`config.mk`:
```
export PLATFORM = ihp-sg13g2
export DESIGN_NAME = collision_detect_flat
export DESIGN_NICKNAME = d
export VERILOG_FILES = /design/src/rtl/collision_detect_if.sv /design/src/rtl/collision_detect.sv /design/src/flat_wrapper.sv
export SDC_FILE = /design/constraint.sdc
export NUM_CORES = 1
export LEC_CHECK = 0
export ABC_CLOCK_PERIOD_IN_PS = 2900
export BUFFER_PORTS_ARGS = -buffer_cell sg13g2_buf_1
export CELL_PAD_IN_SITES_DETAIL_PLACEMENT = 1
export CELL_PAD_IN_SITES_GLOBAL_PLACEMENT = 1
export CORE_ASPECT_RATIO = 1.75
export CORE_MARGIN = 25
export CORE_UTILIZATION = 46
export DETAILED_ROUTE_END_ITERATION = 8
export PLACE_DENSITY_LB_ADDON = 0.1
export SETUP_SLACK_MARGIN = 0.2
export SYNTH_ARGS = -nofsm -noshare
export SYNTH_HDL_FRONTEND = slang
export SYNTH_SLANG_ARGS = --single-unit
export TNS_END_PERCENT = 100
```
`constraint.sdc`:
```
create_clock -name clk -period 2.9 [get_ports clk]
set_input_delay 0.58 -clock clk [delete_from_list [all_inputs] [get_ports clk]]
set_output_delay 0.58 -clock clk [all_outputs]
set_load 0.05 [all_outputs]
```
`src/rtl/collision_detect_if.sv`:
```
// Pixel-stream inputs and per-frame collision results between the VGA pipeline and collision_detect.
// The slave modport is the detector's view; the master modport is the view of the stream source and result consumer.
interface collision_detect_if;
  logic [9:0] hcount;
  logic [9:0] vcount;
  logic       ball_pix;
  logic       lpad_pix;
  logic       rpad_pix;
  logic       collision;
  logic [2:0] hit_type;
  logic [9:0] hit_x;
  logic [9:0] hit_y;
  logic [7:0] hit_count;
  logic       frame_done;

  modport master (
    output hcount, vcount, ball_pix, lpad_pix, rpad_pix,
    input  collision, hit_type, hit_x, hit_y, hit_count, frame_done
  );

  modport slave (
    input  hcount, vcount, ball_pix, lpad_pix, rpad_pix,
    output collision, hit_type, hit_x, hit_y, hit_count, frame_done
  );
endinterface

```
`src/rtl/collision_detect.sv`:
```
// Per-frame ball collision classifier; results publish 1 clk after the frame-end strobe and hold for a frame.
// Optional COLLISION_DEBOUNCE_EN masks collision when the same non-zero hit type repeats in consecutive frames.
module collision_detect #(
  parameter int H_ACTIVE = 640,
  parameter int V_ACTIVE = 480,
  parameter int WALL_T   = 8,
  parameter int GOAL_W   = 20
) (
  input  logic               clk,
  input  logic               reset,
  collision_detect_if.slave  bus
);

  localparam logic [9:0] H_LIM = 10'(H_ACTIVE);
  localparam logic [9:0] V_LIM = 10'(V_ACTIVE);
  localparam logic [9:0] TOP_LIM = 10'(WALL_T);
  localparam logic [9:0] BOT_LIM = 10'(V_ACTIVE - WALL_T);
  localparam logic [9:0] LG_LIM  = 10'(GOAL_W);
  localparam logic [9:0] RG_LIM  = 10'(H_ACTIVE - GOAL_W);

  typedef enum logic {ACCUM, PUBLISH} state_t;

  state_t     state, state_nx;
  logic       pub;

  logic [9:0] hd, vd;
  logic       eof, eof_q, fe;

  logic       active, top, bot, lgoal, rgoal;
  logic [5:0] hits;
  logic       ovl;

  logic [5:0] sticky;
  logic [7:0] cnt;
  logic [9:0] fx, fy;
  logic       seen;

  logic [2:0] type_nx;
  logic       coll_nx;

  // Pixel inputs arrive one clk late, so coordinates are delayed to match them.
  always_ff @(posedge clk or posedge reset) begin
    if (reset) begin
      hd    <= '0;
      vd    <= '0;
      eof_q <= 1'b0;
    end else begin
      hd    <= bus.hcount;
      vd    <= bus.vcount;
      eof_q <= eof;
    end
  end

  assign eof = (bus.vcount == V_LIM) && (bus.hcount == 10'd0);
  assign fe  = eof && !eof_q;

  assign active = (hd < H_LIM) && (vd < V_LIM);
  assign top    = vd < TOP_LIM;
  assign bot    = vd >= BOT_LIM;
  assign lgoal  = hd < LG_LIM;
  assign rgoal  = hd >= RG_LIM;

  // Bit order doubles as priority order: lgoal, rgoal, top, bot, lpad, rpad.
  assign hits = {6{bus.ball_pix & active}} &
                {lgoal, rgoal, top, bot, bus.lpad_pix, bus.rpad_pix};
  assign ovl  = |hits;

  always_ff @(posedge clk or posedge reset) begin
    if (reset) begin
      state <= ACCUM;
    end else begin
      state <= state_nx;
    end
  end

  always_comb begin
    state_nx = state;
    pub      = 1'b0;
    case (state)
      ACCUM: begin
        if (fe) begin
          state_nx = PUBLISH;
        end
      end
      PUBLISH: begin
        pub      = 1'b1;
        state_nx = ACCUM;
      end
      default: state_nx = ACCUM;
    endcase
  end

  always_ff @(posedge clk or posedge reset) begin
    if (reset) begin
      sticky <= '0;
      cnt    <= '0;
      fx     <= '0;
      fy     <= '0;
      seen   <= 1'b0;
    end else if (pub) begin
      sticky <= '0;
      cnt    <= '0;
      fx     <= '0;
      fy     <= '0;
      seen   <= 1'b0;
    end else if (ovl) begin
      sticky <= sticky | hits;
      if (cnt != 8'hFF) begin
        cnt <= cnt + 8'd1;
      end
      if (!seen) begin
        fx   <= hd;
        fy   <= vd;
        seen <= 1'b1;
      end
    end
  end

  always_comb begin
    type_nx = 3'd0;
    if (sticky[5]) begin
      type_nx = 3'd5;
    end else if (sticky[4]) begin
      type_nx = 3'd6;
    end else if (sticky[3]) begin
      type_nx = 3'd1;
    end else if (sticky[2]) begin
      type_nx = 3'd2;
    end else if (sticky[1]) begin
      type_nx = 3'd3;
    end else if (sticky[0]) begin
      type_nx = 3'd4;
    end
  end

`ifdef COLLISION_DEBOUNCE_EN
  logic [2:0] last_type;

  // A no-hit frame stores 0, which re-arms the next hit of any type.
  always_ff @(posedge clk or posedge reset) begin
    if (reset) begin
      last_type <= '0;
    end else if (pub) begin
      last_type <= type_nx;
    end
  end

  assign coll_nx = (type_nx != 3'd0) && (type_nx != last_type);
`else
  assign coll_nx = (type_nx != 3'd0);
`endif

  always_ff @(posedge clk or posedge reset) begin
    if (reset) begin
      bus.collision  <= 1'b0;
      bus.hit_type   <= '0;
      bus.hit_x      <= '0;
      bus.hit_y      <= '0;
      bus.hit_count  <= '0;
      bus.frame_done <= 1'b0;
    end else begin
      bus.frame_done <= pub;
      if (pub) begin
        bus.collision <= coll_nx;
        bus.hit_type  <= type_nx;
        bus.hit_x     <= seen ? fx  : 10'd0;
        bus.hit_y     <= seen ? fy  : 10'd0;
        bus.hit_count <= seen ? cnt : 8'd0;
      end
    end
  end

endmodule

```
`src/flat_wrapper.sv`:
```
// flat-port wrapper written by rule: the top's interface ports become plain ports
module collision_detect_flat 
#(
  parameter int H_ACTIVE = 640,
  parameter int V_ACTIVE = 480,
  parameter int WALL_T   = 8,
  parameter int GOAL_W   = 20
)
  (clk, reset, bus_hcount, bus_vcount, bus_ball_pix, bus_lpad_pix, bus_rpad_pix, bus_collision, bus_hit_type, bus_hit_x, bus_hit_y, bus_hit_count, bus_frame_done);
  collision_detect_if bus_i ();
  input  logic clk;
  input  logic reset;
  input wire logic [$bits(bus_i.hcount)-1:0] bus_hcount;
  input wire logic [$bits(bus_i.vcount)-1:0] bus_vcount;
  input wire logic [$bits(bus_i.ball_pix)-1:0] bus_ball_pix;
  input wire logic [$bits(bus_i.lpad_pix)-1:0] bus_lpad_pix;
  input wire logic [$bits(bus_i.rpad_pix)-1:0] bus_rpad_pix;
  output wire logic [$bits(bus_i.collision)-1:0] bus_collision;
  output wire logic [$bits(bus_i.hit_type)-1:0] bus_hit_type;
  output wire logic [$bits(bus_i.hit_x)-1:0] bus_hit_x;
  output wire logic [$bits(bus_i.hit_y)-1:0] bus_hit_y;
  output wire logic [$bits(bus_i.hit_count)-1:0] bus_hit_count;
  output wire logic [$bits(bus_i.frame_done)-1:0] bus_frame_done;
  assign bus_i.hcount = bus_hcount;
  assign bus_i.vcount = bus_vcount;
  assign bus_i.ball_pix = bus_ball_pix;
  assign bus_i.lpad_pix = bus_lpad_pix;
  assign bus_i.rpad_pix = bus_rpad_pix;
  assign bus_collision = bus_i.collision;
  assign bus_hit_type = bus_i.hit_type;
  assign bus_hit_x = bus_i.hit_x;
  assign bus_hit_y = bus_i.hit_y;
  assign bus_hit_count = bus_i.hit_count;
  assign bus_frame_done = bus_i.frame_done;
  collision_detect #(.H_ACTIVE(H_ACTIVE), .V_ACTIVE(V_ACTIVE), .WALL_T(WALL_T), .GOAL_W(GOAL_W)) u_core (.clk(clk), .reset(reset), .bus(bus_i));
endmodule
```
==> impl_metrics.toml, run 1 <==
[outcome]
run_status = "complete, but fails checks"
violations = "max-fanout violations"

[yosys]
synthesis.area_per_instance_um2 = 19.10
synthesis.instances = 371
syn-cell-area_um2 = 7087
synth.yosys.warnings = 1
post_synth_num_cell_types = 27
synth_seq_area_share_pct = 62.21
postSynthRegisterBits = 90
post_synth_net_total = 396

[global_routing]
global_route.usage.total_pct = 5.981
largest_net_degree_at_the_start_of_global_routing = 17
grt_antenna_before_repair = 0
grt_pass1_wl_um = 20040
vias_in_the_first_global_route = 2995
gr-total-overflow = 0

[sta]
final-max-slew-violation-count = 0
max_clock_freq_ghz = 0.6428
setup_repair_after_global_routing_missed_its_margin = "no"
finalClockSkew_ns = 0.005604
fin_tns_setup_ns = 0
layout_setup_ws_ns = 1.344
fin_crit_sh_pct = 53.65
worst-slew-pin-transition_ns = 0.3712
slew_headroom_pct = 85.19
setup_viol = 0
finalCriticalPeriod_ns = 1.556
final_hold_viol_count = 0
number_of_max_fanout_violations_in_the_final_report = 1

[finish]
antenna-diode-count = 0
fin_nets = 492
layout.cells.most_common_list = "97 x sg13g2_buf_1, 90 x sg13g2_dfrbpq_1, 48 x sg13g2_inv_1"
filler_cell_count = 987
drive_gt1_share_pct = 4.671
synthToLayoutAreaGrowth_pct = 18.43
layout_commonest_cell = "sg13g2_buf_1"

[detailed_routing]
wl_metal2_um = 7146
detail_route.wirelength_um = 12420
detailroute.wirelength.metal4_um = 119
ant_nets = 0
num_vias = 2714
route.metal3.wl_um = 5126
drtIter0Drc = 104
drt-wirelength-per-cell_um = 26.36
average_via_count_per_standard_cell = 5.762
dr.max_layer_used = "Metal5"
first_pass_iters = 4
dr_drc_count = 0

[placement]
dpl.hpwl_um = 9869
placement.io_buffers = 57
place_worst_setup_slack_ns = 1.052
finalWeightedCongestion = 0.5223

[floorplan]
num_rows = 43
floorplan.initialDensity_pct = 46.82
core_area_um2 = 15140
ioPinCount = 58
tap-cell-count = 0
dieHeight_um = 214.2
die_width_um = 143.8
die_ar_um2 = 30810

[critical_path]
cp-end-kind = "flop"
critPathKind = "reg -> reg"
worst_ep_arrival_time_ns = 1.73
critical_path_required_ns = 3.07
startpoint_type = "flop"
worst-path-max-fanout = 8

[clock_tree]
cts.repair_timing.setup_buffer_count = 0
cts.reportedPaths.clkPinSlew_ns = 0.03
cts.htree.levels = 4
ctsResizeCount = 0
cts_root_buf = "sg13g2_buf_8"
clock_insertion_delay_at_the_later_pin_of_the_skew_report_ns = 0.30
cts_tree = "built"
cts_num_sinks = 90
cts-root-to-sink-buffers = 2
postCtsHoldBufs = 0
cts_inserted_buffers = 17

[pwr]
worst_ir_drop_vdd_v = 0.005934
design_power_total_uw = 3047
total_leakage_power_uw = 0.4270
cellPowerDensity_nw_per_um2 = 363.0

[job]
maxCapViolCount = 0

[min_path]
worstHoldPathType = "reg -> reg"
## logic make-up (layout without fill, tap and decap cells)
group | after synthesis | in the layout | synth area share [%]
and+or+nand+nor | 132 | 132 | 17.67
AOI/OAI and AO/OA | 63 | 63 | 8.218
muxes | 24 | 24 | 6.144
DFF | 90 | 90 | 62.21
buffers and inverters | 62 | 162 | 5.760
## flip-flops by register name, summed over array words and instances, names as in the netlist, 3 cells and up
register              flops
u_core.cnt                8
u_core.bus.hit_count      8
u_core.vd                10
u_core.fy                10
u_core.bus.hit_y         10
u_core.fx                10
u_core.bus.hit_type       3
u_core.hd                10
u_core.bus.hit_x         10
u_core.sticky             6
## final timing paths
path                               from                      end  slack, ns  cells after the start
max reg2reg                u_core.vd[4]             u_core.fx[9]       1.34                      6
min reg2reg                u_core.eof_q             u_core.state       0.25                      1
min in group asynchronous         reset             u_core.eof_q       0.71                      3
max in group asynchronous         reset  u_core.bus.hit_count[2]       1.62                      5
min                        u_core.eof_q             u_core.state       0.25                      1
max                        u_core.vd[4]             u_core.fx[9]       1.34                      6
## Yosys cell counts
cell              n  area share, %
sg13g2_a22oi_1    1           0.15
sg13g2_nand3_1   32            4.1
sg13g2_or4_1      1           0.20
sg13g2_a21o_1     1           0.18
sg13g2_nor4_2     2           0.61
sg13g2_or4_2      1           0.23
sg13g2_o21ai_1   40            5.1
sg13g2_nand2b_1   1           0.13
sg13g2_nor2_1    11            1.1
sg13g2_buf_8      2           0.67
sg13g2_dfrbpq_1  90             62
sg13g2_nor4_1     9            1.4
sg13g2_nor2b_1   47            6.0
sg13g2_and2_1     6           0.77
sg13g2_inv_1     42            3.2
sg13g2_nand2b_2   1           0.20
sg13g2_nand2_1    7           0.72
sg13g2_and4_1     1           0.20
sg13g2_a21oi_2    1           0.20
sg13g2_mux2_1    24            6.1
sg13g2_nor3_1     4           0.51
sg13g2_and3_1     2           0.36
sg13g2_a21oi_1   20            2.6
sg13g2_buf_1     17            1.7
sg13g2_buf_2      1           0.13
sg13g2_nand3b_1   1           0.18
sg13g2_nand4_1    6           0.92
## power by group
part,internal (uW),switching [uW]
clock network,831,369
registers,1720,32.7
logic,50.1,47.3
## layer usage
layer	vias to the layer above	track usage (%)
Metal3	20	8.930
Metal2	1171	15.70
Metal5	-	0
Metal1	1521	-
Metal4	2	0
## worst max-delay path, stage by stage, from the launching register on
cell	delay (ns)
sg13g2_dfrbpq_1	0.20
sg13g2_or4_1	0.22
sg13g2_nor4_2	0.21
sg13g2_nor4_2	0.17
sg13g2_a21oi_2	0.18
sg13g2_buf_1	0.24
sg13g2_mux2_1	0.21
## metrics by stage
step / util (%) / std cells / area, um^2 / hold WS [ns]
global route: 55.45 / 471 / 8393 / 0.2651
global placement: 50.29 / 448 / 7611 / 0.2350
floorplan: - / 371 / 7087 / 0.2005
finish: 55.45 / 471 / 8393 / 0.2505
detailed placement: 50.29 / 448 / 7611 / 0.2442
CTS: 55.45 / 471 / 8393 / 0.2528
## area by class of cell
cell class	count	area, um^2	area share, %
Clock buffer	17	749.3	8.928
Clock inverter	6	32.66	0.3891
Inverter	42	228.6	2.724
Multi-Input combinational cell	219	2270	27.04
Sequential cell	90	4409	52.53
Timing Repair Buffer	97	704.0	8.387
(Power assumes the default switching activity.)
==> inputs of run 2 (changes only) <==
--- a/config.mk
+++ b/config.mk
@@ -5,13 +5,13 @@
 export SDC_FILE = /design/constraint.sdc
 export NUM_CORES = 1
 export LEC_CHECK = 0
-export ABC_CLOCK_PERIOD_IN_PS = 2900
+export ABC_CLOCK_PERIOD_IN_PS = 1300
 export BUFFER_PORTS_ARGS = -buffer_cell sg13g2_buf_1
 export CELL_PAD_IN_SITES_DETAIL_PLACEMENT = 1
 export CELL_PAD_IN_SITES_GLOBAL_PLACEMENT = 1
 export CORE_ASPECT_RATIO = 1.75
 export CORE_MARGIN = 25
-export CORE_UTILIZATION = 46
+export CORE_UTILIZATION = 42
 export DETAILED_ROUTE_END_ITERATION = 8
 export PLACE_DENSITY_LB_ADDON = 0.1
 export SETUP_SLACK_MARGIN = 0.2
==> constraint.sdc (replaced) <==
create_clock -name clk -period 1.3 [get_ports clk]
set_input_delay 0.26 -clock clk [delete_from_list [all_inputs] [get_ports clk]]
set_output_delay 0.26 -clock clk [all_outputs]
set_load 0.05 [all_outputs]
==> impl_metrics.toml, run 2 (same netlist as run 1, synthesis figures left out) <==
[critical_path]
r2r-start = "u_core.vd[4]"
cp_top_family = "buffers and inverters"
critPathKind = "reg -> reg"
timing.critical_path.cells = "buf_2, buf_1, buf_1, buf_1, buf_1, buf_1, buf_1, buf_1, buf_1, buf_2, buf_2, buf_1, nor2b_2, mux2_1"
setup.reg_to_reg.worst_slack_ns = 0.005
cp_num_cells = 14
crit_buf_inv = 12
critical_path_required_ns = 1.49
crit_path_start = "u_core.vd[4]"
cp_slowest_stage_delay_ns = 0.18
timing.reg2reg.worst_path_depth = 14
worst_ep_arrival_time_ns = 1.48
cpMaxStageDelayCell = "sg13g2_dfrbpq_1"
cp-end-kind = "flop"
worst-path-max-fanout = 2
startpoint_type = "flop"
timing.critical_path.mode_cell = "sg13g2_buf_1"

[pwr]
design_power_total_uw = 6896
clockPowerShare_pct = 39.0
p_int_uw = 5846
worst_ir_drop_vdd_v = 0.007848
netSwitchingFraction_pct = 15.21
pwr-share-comb_pct = 4.5
cellPowerDensity_nw_per_um2 = 754.4
switching_power_uw = 1049
seqPwrFrac_pct = 56.5
total_leakage_power_uw = 0.4839

[clock_tree]
cts_num_sinks = 90
cts.reportedPaths.clkPinSlew_ns = 0.03
cts-root-to-sink-buffers = 2
cts_tree = "built"
cts_inserted_buffers = 17
cts.htree.levels = 4
cts_root_buf = "sg13g2_buf_8"
clock_insertion_delay_at_the_later_pin_of_the_skew_report_ns = 0.30

[detailed_routing]
drt-wirelength-per-cell_um = 26.97
num_vias = 2963
drtIter0Drc = 104
dr_drc_count = 0
ant_nets = 0
first_pass_iters = 4
average_via_count_per_standard_cell = 5.720
detail_route.wirelength_um = 13970

[floorplan]
floorplan.initialDensity_pct = 42.76
num_rows = 45
dieHeight_um = 221.8
die_width_um = 148.2
ioPinCount = 58
die_ar_um2 = 32880
core_area_um2 = 16570
tap-cell-count = 0

[outcome]
run_status = "complete, but fails checks"
violations = "max-fanout violations"

[placement]
finalWeightedCongestion = 0.5203
dpl-instance-area_um2 = 7884
dpl.hpwl_um = 10740
placement.io_buffers = 57

[global_routing]
gr-total-overflow = 0
grt_most_used_layer = "Metal2"
grt_util_metal2_pct = 16.82
grt_pass1_wl_um = 21980
vias_in_the_first_global_route = 3264
largest_net_degree_at_the_start_of_global_routing = 17
metal4_usage_pct = 0
metal3_usage_pct = 8.898
grt_antenna_before_repair = 0
global_route.usage.total_pct = 6.196

[sta]
number_of_max_fanout_violations_in_the_final_report = 1
slew_headroom_pct = 89.40
fin_crit_sh_pct = 99.59
fin_tns_setup_ns = 0
final-max-slew-violation-count = 0
worst-slew-pin-transition_ns = 0.2658
finalClockSkew_ns = 0.009879
finalCriticalPeriod_ns = 1.295
setup_viol = 0
final_hold_viol_count = 0
setup_repair_after_global_routing_missed_its_margin = "yes"
max_clock_freq_ghz = 0.7724

[finish]
fin_area_um2 = 9141
layout_commonest_cell = "sg13g2_buf_1"
layout.cells.most_common_list = "102 x sg13g2_buf_1, 86 x sg13g2_dfrbpq_1, 47 x sg13g2_inv_1"
drive_gt1_share_pct = 16.80
antenna-diode-count = 0
synthToLayoutAreaGrowth_pct = 28.98
fin_nets = 539

[job]
maxCapViolCount = 0

[min_path]
timing.hold.worst.start = "bus_vcount[8]"
min_path_cells = 1
worstHoldPathType = "in -> reg"
-- run 2: cell types whose count changed in the layout (fill, tap and decap cells not counted), sizes merged --
cell  change
buf      +47
-- run 2: metal layers --
layer	vias to the layer above	wire [um]
Metal3	31	5724
Metal1	1619	-
Metal4	0	196
Metal2	1313	8050
Metal5	-	0
-- run 2: power groups by stage --
stage                     Sequential (uW)  Combinational [uW]  Clock, uW
after floorplan                      3910                 160          0
after global placement               3920                 253          0
after detailed placement             3920                 263          0
after CTS                            3890                 287       2740
after global routing                 3900                 341       2840
final                                3890                 310       2690
-- run 2: worst register-to-register path: stages, from the launching register on --
cell and delay, ns:
sg13g2_dfrbpq_1 0.18, sg13g2_buf_2 0.08, sg13g2_buf_1 0.06, sg13g2_buf_1 0.07, sg13g2_buf_1 0.06, sg13g2_buf_1 0.06, sg13g2_buf_1 0.06, sg13g2_buf_1 0.07
sg13g2_buf_1 0.07, sg13g2_buf_1 0.07, sg13g2_buf_2 0.07, sg13g2_buf_2 0.07, sg13g2_buf_1 0.07, sg13g2_nor2b_2 0.10, sg13g2_mux2_1 0.09
-- run 2: path summary, 6_finish.rpt --
check,to
min,u_core.vd[8]
min in group asynchronous,u_core.bus.hit_type[1]
max,u_core.fy[4]
min reg2reg,u_core.state
max in group asynchronous,u_core.hd[4]
max reg2reg,u_core.fy[4]
-- run 2: repair_timing --
item                                    4_1_cts  5_1_grt
setup buffers                                21        7
cloned                                        0        0
pin swaps                                    12       12
resized for setup                            23       31
endpoints found under the setup margin       31       34
hold buffers                                  0        0
-- run 2: cell type report --
class | instances | area (um^2)
fill | 1042 | 7434
sequential | 90 | 4416
multi-input combinational | 219 | 2373
clock buffer | 17 | 749.3
clock inverter | 6 | 32.66
timing repair buffer | 144 | 1335
inverter | 42 | 234.1
-- run 2: through the flow --
step / instances / util, % / hold WS, ns / worst slack, ns
2_1_floorplan: 371 / - / 0.2005 / 0.1838
3_3_place_gp: 467 / 47.56 / 0.2321 / 0.009204
3_5_place_dp: 467 / 47.56 / 0.2477 / -0.03390
4_1_cts: 511 / 53.92 / 0.03252 / 0.09182
5_1_grt: 518 / 55.15 / 0.005293 / -0.09616
6_report: 518 / 55.15 / 0.05035 / 0.005281
==> inputs of run 3 (changes only) <==
--- a/config.mk
+++ b/config.mk
@@ -5,7 +5,7 @@
 export SDC_FILE = /design/constraint.sdc
 export NUM_CORES = 1
 export LEC_CHECK = 0
-export ABC_CLOCK_PERIOD_IN_PS = 1300
+export ABC_CLOCK_PERIOD_IN_PS = 1150
 export BUFFER_PORTS_ARGS = -buffer_cell sg13g2_buf_1
 export CELL_PAD_IN_SITES_DETAIL_PLACEMENT = 1
 export CELL_PAD_IN_SITES_GLOBAL_PLACEMENT = 1
==> constraint.sdc (replaced) <==
create_clock -name clk -period 1.15 [get_ports clk]
set_input_delay 0.23 -clock clk [delete_from_list [all_inputs] [get_ports clk]]
set_output_delay 0.23 -clock clk [all_outputs]
set_load 0.05 [all_outputs]
==> impl_metrics.toml, run 3 (same netlist as run 1, synthesis figures left out) <==
[global_routing]
vias_in_the_first_global_route = 3237
grt_antenna_before_repair = 0
global_route.usage.total_pct = 5.926
gr-total-overflow = 0
largest_net_degree_at_the_start_of_global_routing = 17
grt_most_used_layer = "Metal2"
grt_pass1_wl_um = 21130
grt_util_metal2_pct = 15.76
metal3_usage_pct = 8.758
metal4_usage_pct = 0

[floorplan]
core_area_um2 = 16570
die_width_um = 148.2
tap-cell-count = 0
ioPinCount = 58
dieHeight_um = 221.8
num_rows = 45
die_ar_um2 = 32880
floorplan.initialDensity_pct = 42.76

[sta]
final-max-slew-violation-count = 0
final_hold_viol_count = 0
number_of_max_fanout_violations_in_the_final_report = 1
finalCriticalPeriod_ns = 1.221
layout_setup_ws_ns = -0.07129
max_clock_freq_ghz = 0.8188
setup_viol = 26
setup_repair_after_global_routing_missed_its_margin = "yes"
fin_worst_hold_slack_ns = 0.02743
finalClockSkew_ns = 0.003229
fin_crit_sh_pct = 106.2
fin_tns_setup_ns = -1.413
worst-slew-pin-transition_ns = 0.2235
slew_headroom_pct = 91.08

[detailed_routing]
detail_route.wirelength_um = 13760
detailroute.wirelength.metal4_um = 115
ant_nets = 0
route.metal3.wl_um = 5696
first_pass_iters = 4
drt-wirelength-per-cell_um = 26.56
dr_drc_count = 0
average_via_count_per_standard_cell = 5.710
wl_metal2_um = 7947
num_vias = 2958
drtIter0Drc = 146

[pwr]
seqPwrFrac_pct = 56.3
design_power_total_uw = 7785
clockPowerShare_pct = 38.9
p_int_uw = 6612
netSwitchingFraction_pct = 15.05
cellPowerDensity_nw_per_um2 = 850.1
pwr-share-comb_pct = 4.7
switching_power_uw = 1172
total_leakage_power_uw = 0.4818
worst_ir_drop_vdd_v = 0.01294

[finish]
synthToLayoutAreaGrowth_pct = 29.21
final_cell_count_no_fill = 518
antenna-diode-count = 0
layout.cells.most_common_list = "85 x sg13g2_dfrbpq_1, 72 x sg13g2_buf_1, 58 x sg13g2_buf_2"
drive_gt1_share_pct = 22.97
fin_area_um2 = 9157
fin_nets = 539
filler_cell_count = 1065
layout_commonest_cell = "sg13g2_dfrbpq_1"

[outcome]
violations = "max-fanout violations, negative setup slack"
run_status = "complete, but fails checks"

[clock_tree]
cts.reportedPaths.clkPinSlew_ns = 0.03
cts-root-to-sink-buffers = 2
clock_insertion_delay_at_the_later_pin_of_the_skew_report_ns = 0.30
cts_inserted_buffers = 17
cts_num_sinks = 90
cts_tree = "built"
cts.htree.levels = 4
cts_root_buf = "sg13g2_buf_8"

[critical_path]
cp-end-kind = "flop"
worst_ep_arrival_time_ns = 1.40
critical_path_required_ns = 1.33
startpoint_type = "flop"
critPathKind = "reg -> reg"
r2r-start = "u_core.vd[5]"
worst-path-max-fanout = 8
crit_path_start = "u_core.vd[5]"
setup.reg_to_reg.worst_slack_ns = -0.07

[min_path]
timing.hold.worst.start = "bus_vcount[7]"
worstHoldPathType = "in -> reg"

[placement]
finalWeightedCongestion = 0.5151
dpl-instance-area_um2 = 7962
dpl.hpwl_um = 10470
dp.cells = 486
placement.io_buffers = 57

[job]
maxCapViolCount = 0
[run 3: cell types whose count changed in the layout (fill, tap and decap cells not counted), sizes merged]
cell | previous run | this run
buf | 161 | 158
dlygate4sd3 | 0 | 3
[run 3: power groups by stage]
stage,logic [uW],clock network [uW],registers (uW)
2_1_floorplan,187,0,4420
6_report,370,3030,4380
4_1_cts,341,3080,4380
5_1_grt,408,3200,4390
3_5_place_dp,333,0,4410
3_3_place_gp,323,0,4410
[run 3: metal layers]
metal / vias to the layer above / part of all wire [%]
Metal5: - / 0
Metal4: 0 / 0.84
Metal3: 24 / 41
Metal2: 1314 / 58
Metal1: 1620 / -
[run 3: metrics by stage]
stage / util, % / setup WS [ns]
after floorplan: - / 0.03419
after global placement: 48.04 / -0.01653
after detailed placement: 48.04 / -0.05453
after CTS: 53.18 / -0.07003
after global routing: 55.25 / -0.1663
final: 55.25 / -0.07129
[run 3: timing repair]
item                                    CTS  global route
gates resized for setup                  16            69
hold endpoints to repair                  0             3
cloned                                    0             0
pin swaps                                 6            11
setup buffers                             1             5
hold buffers                              0             3
endpoints found under the setup margin   38            83
[run 3: worst max-delay path, stage by stage (launching register included)]
cell,delay (ns)
sg13g2_dfrbpq_1,0.18
sg13g2_or4_1,0.21
sg13g2_nor4_2,0.18
sg13g2_nor4_2,0.10
sg13g2_a21oi_2,0.11
sg13g2_buf_4,0.15
sg13g2_mux2_1,0.17
[run 3: final cells by class]
class	count	area [um^2]	share of cell area [%]
Sequential cell	90	4418	48.25
Multi-Input combinational cell	219	2386	26.06
Timing Repair Buffer	144	1337	14.60
Clock buffer	17	749.3	8.183
Inverter	42	234.1	2.556
Clock inverter	6	32.66	0.3566
[run 3: worst paths after layout]
path                                            end  cells after the start
min in group asynchronous              u_core.fy[3]                      3
max in group asynchronous       u_core.bus.hit_x[8]                      4
worst min register to register         u_core.state                      1
worst max register to register         u_core.fy[0]                      6
worst min-delay path                   u_core.vd[7]                      1
worst max-delay path                   u_core.fy[0]                      6
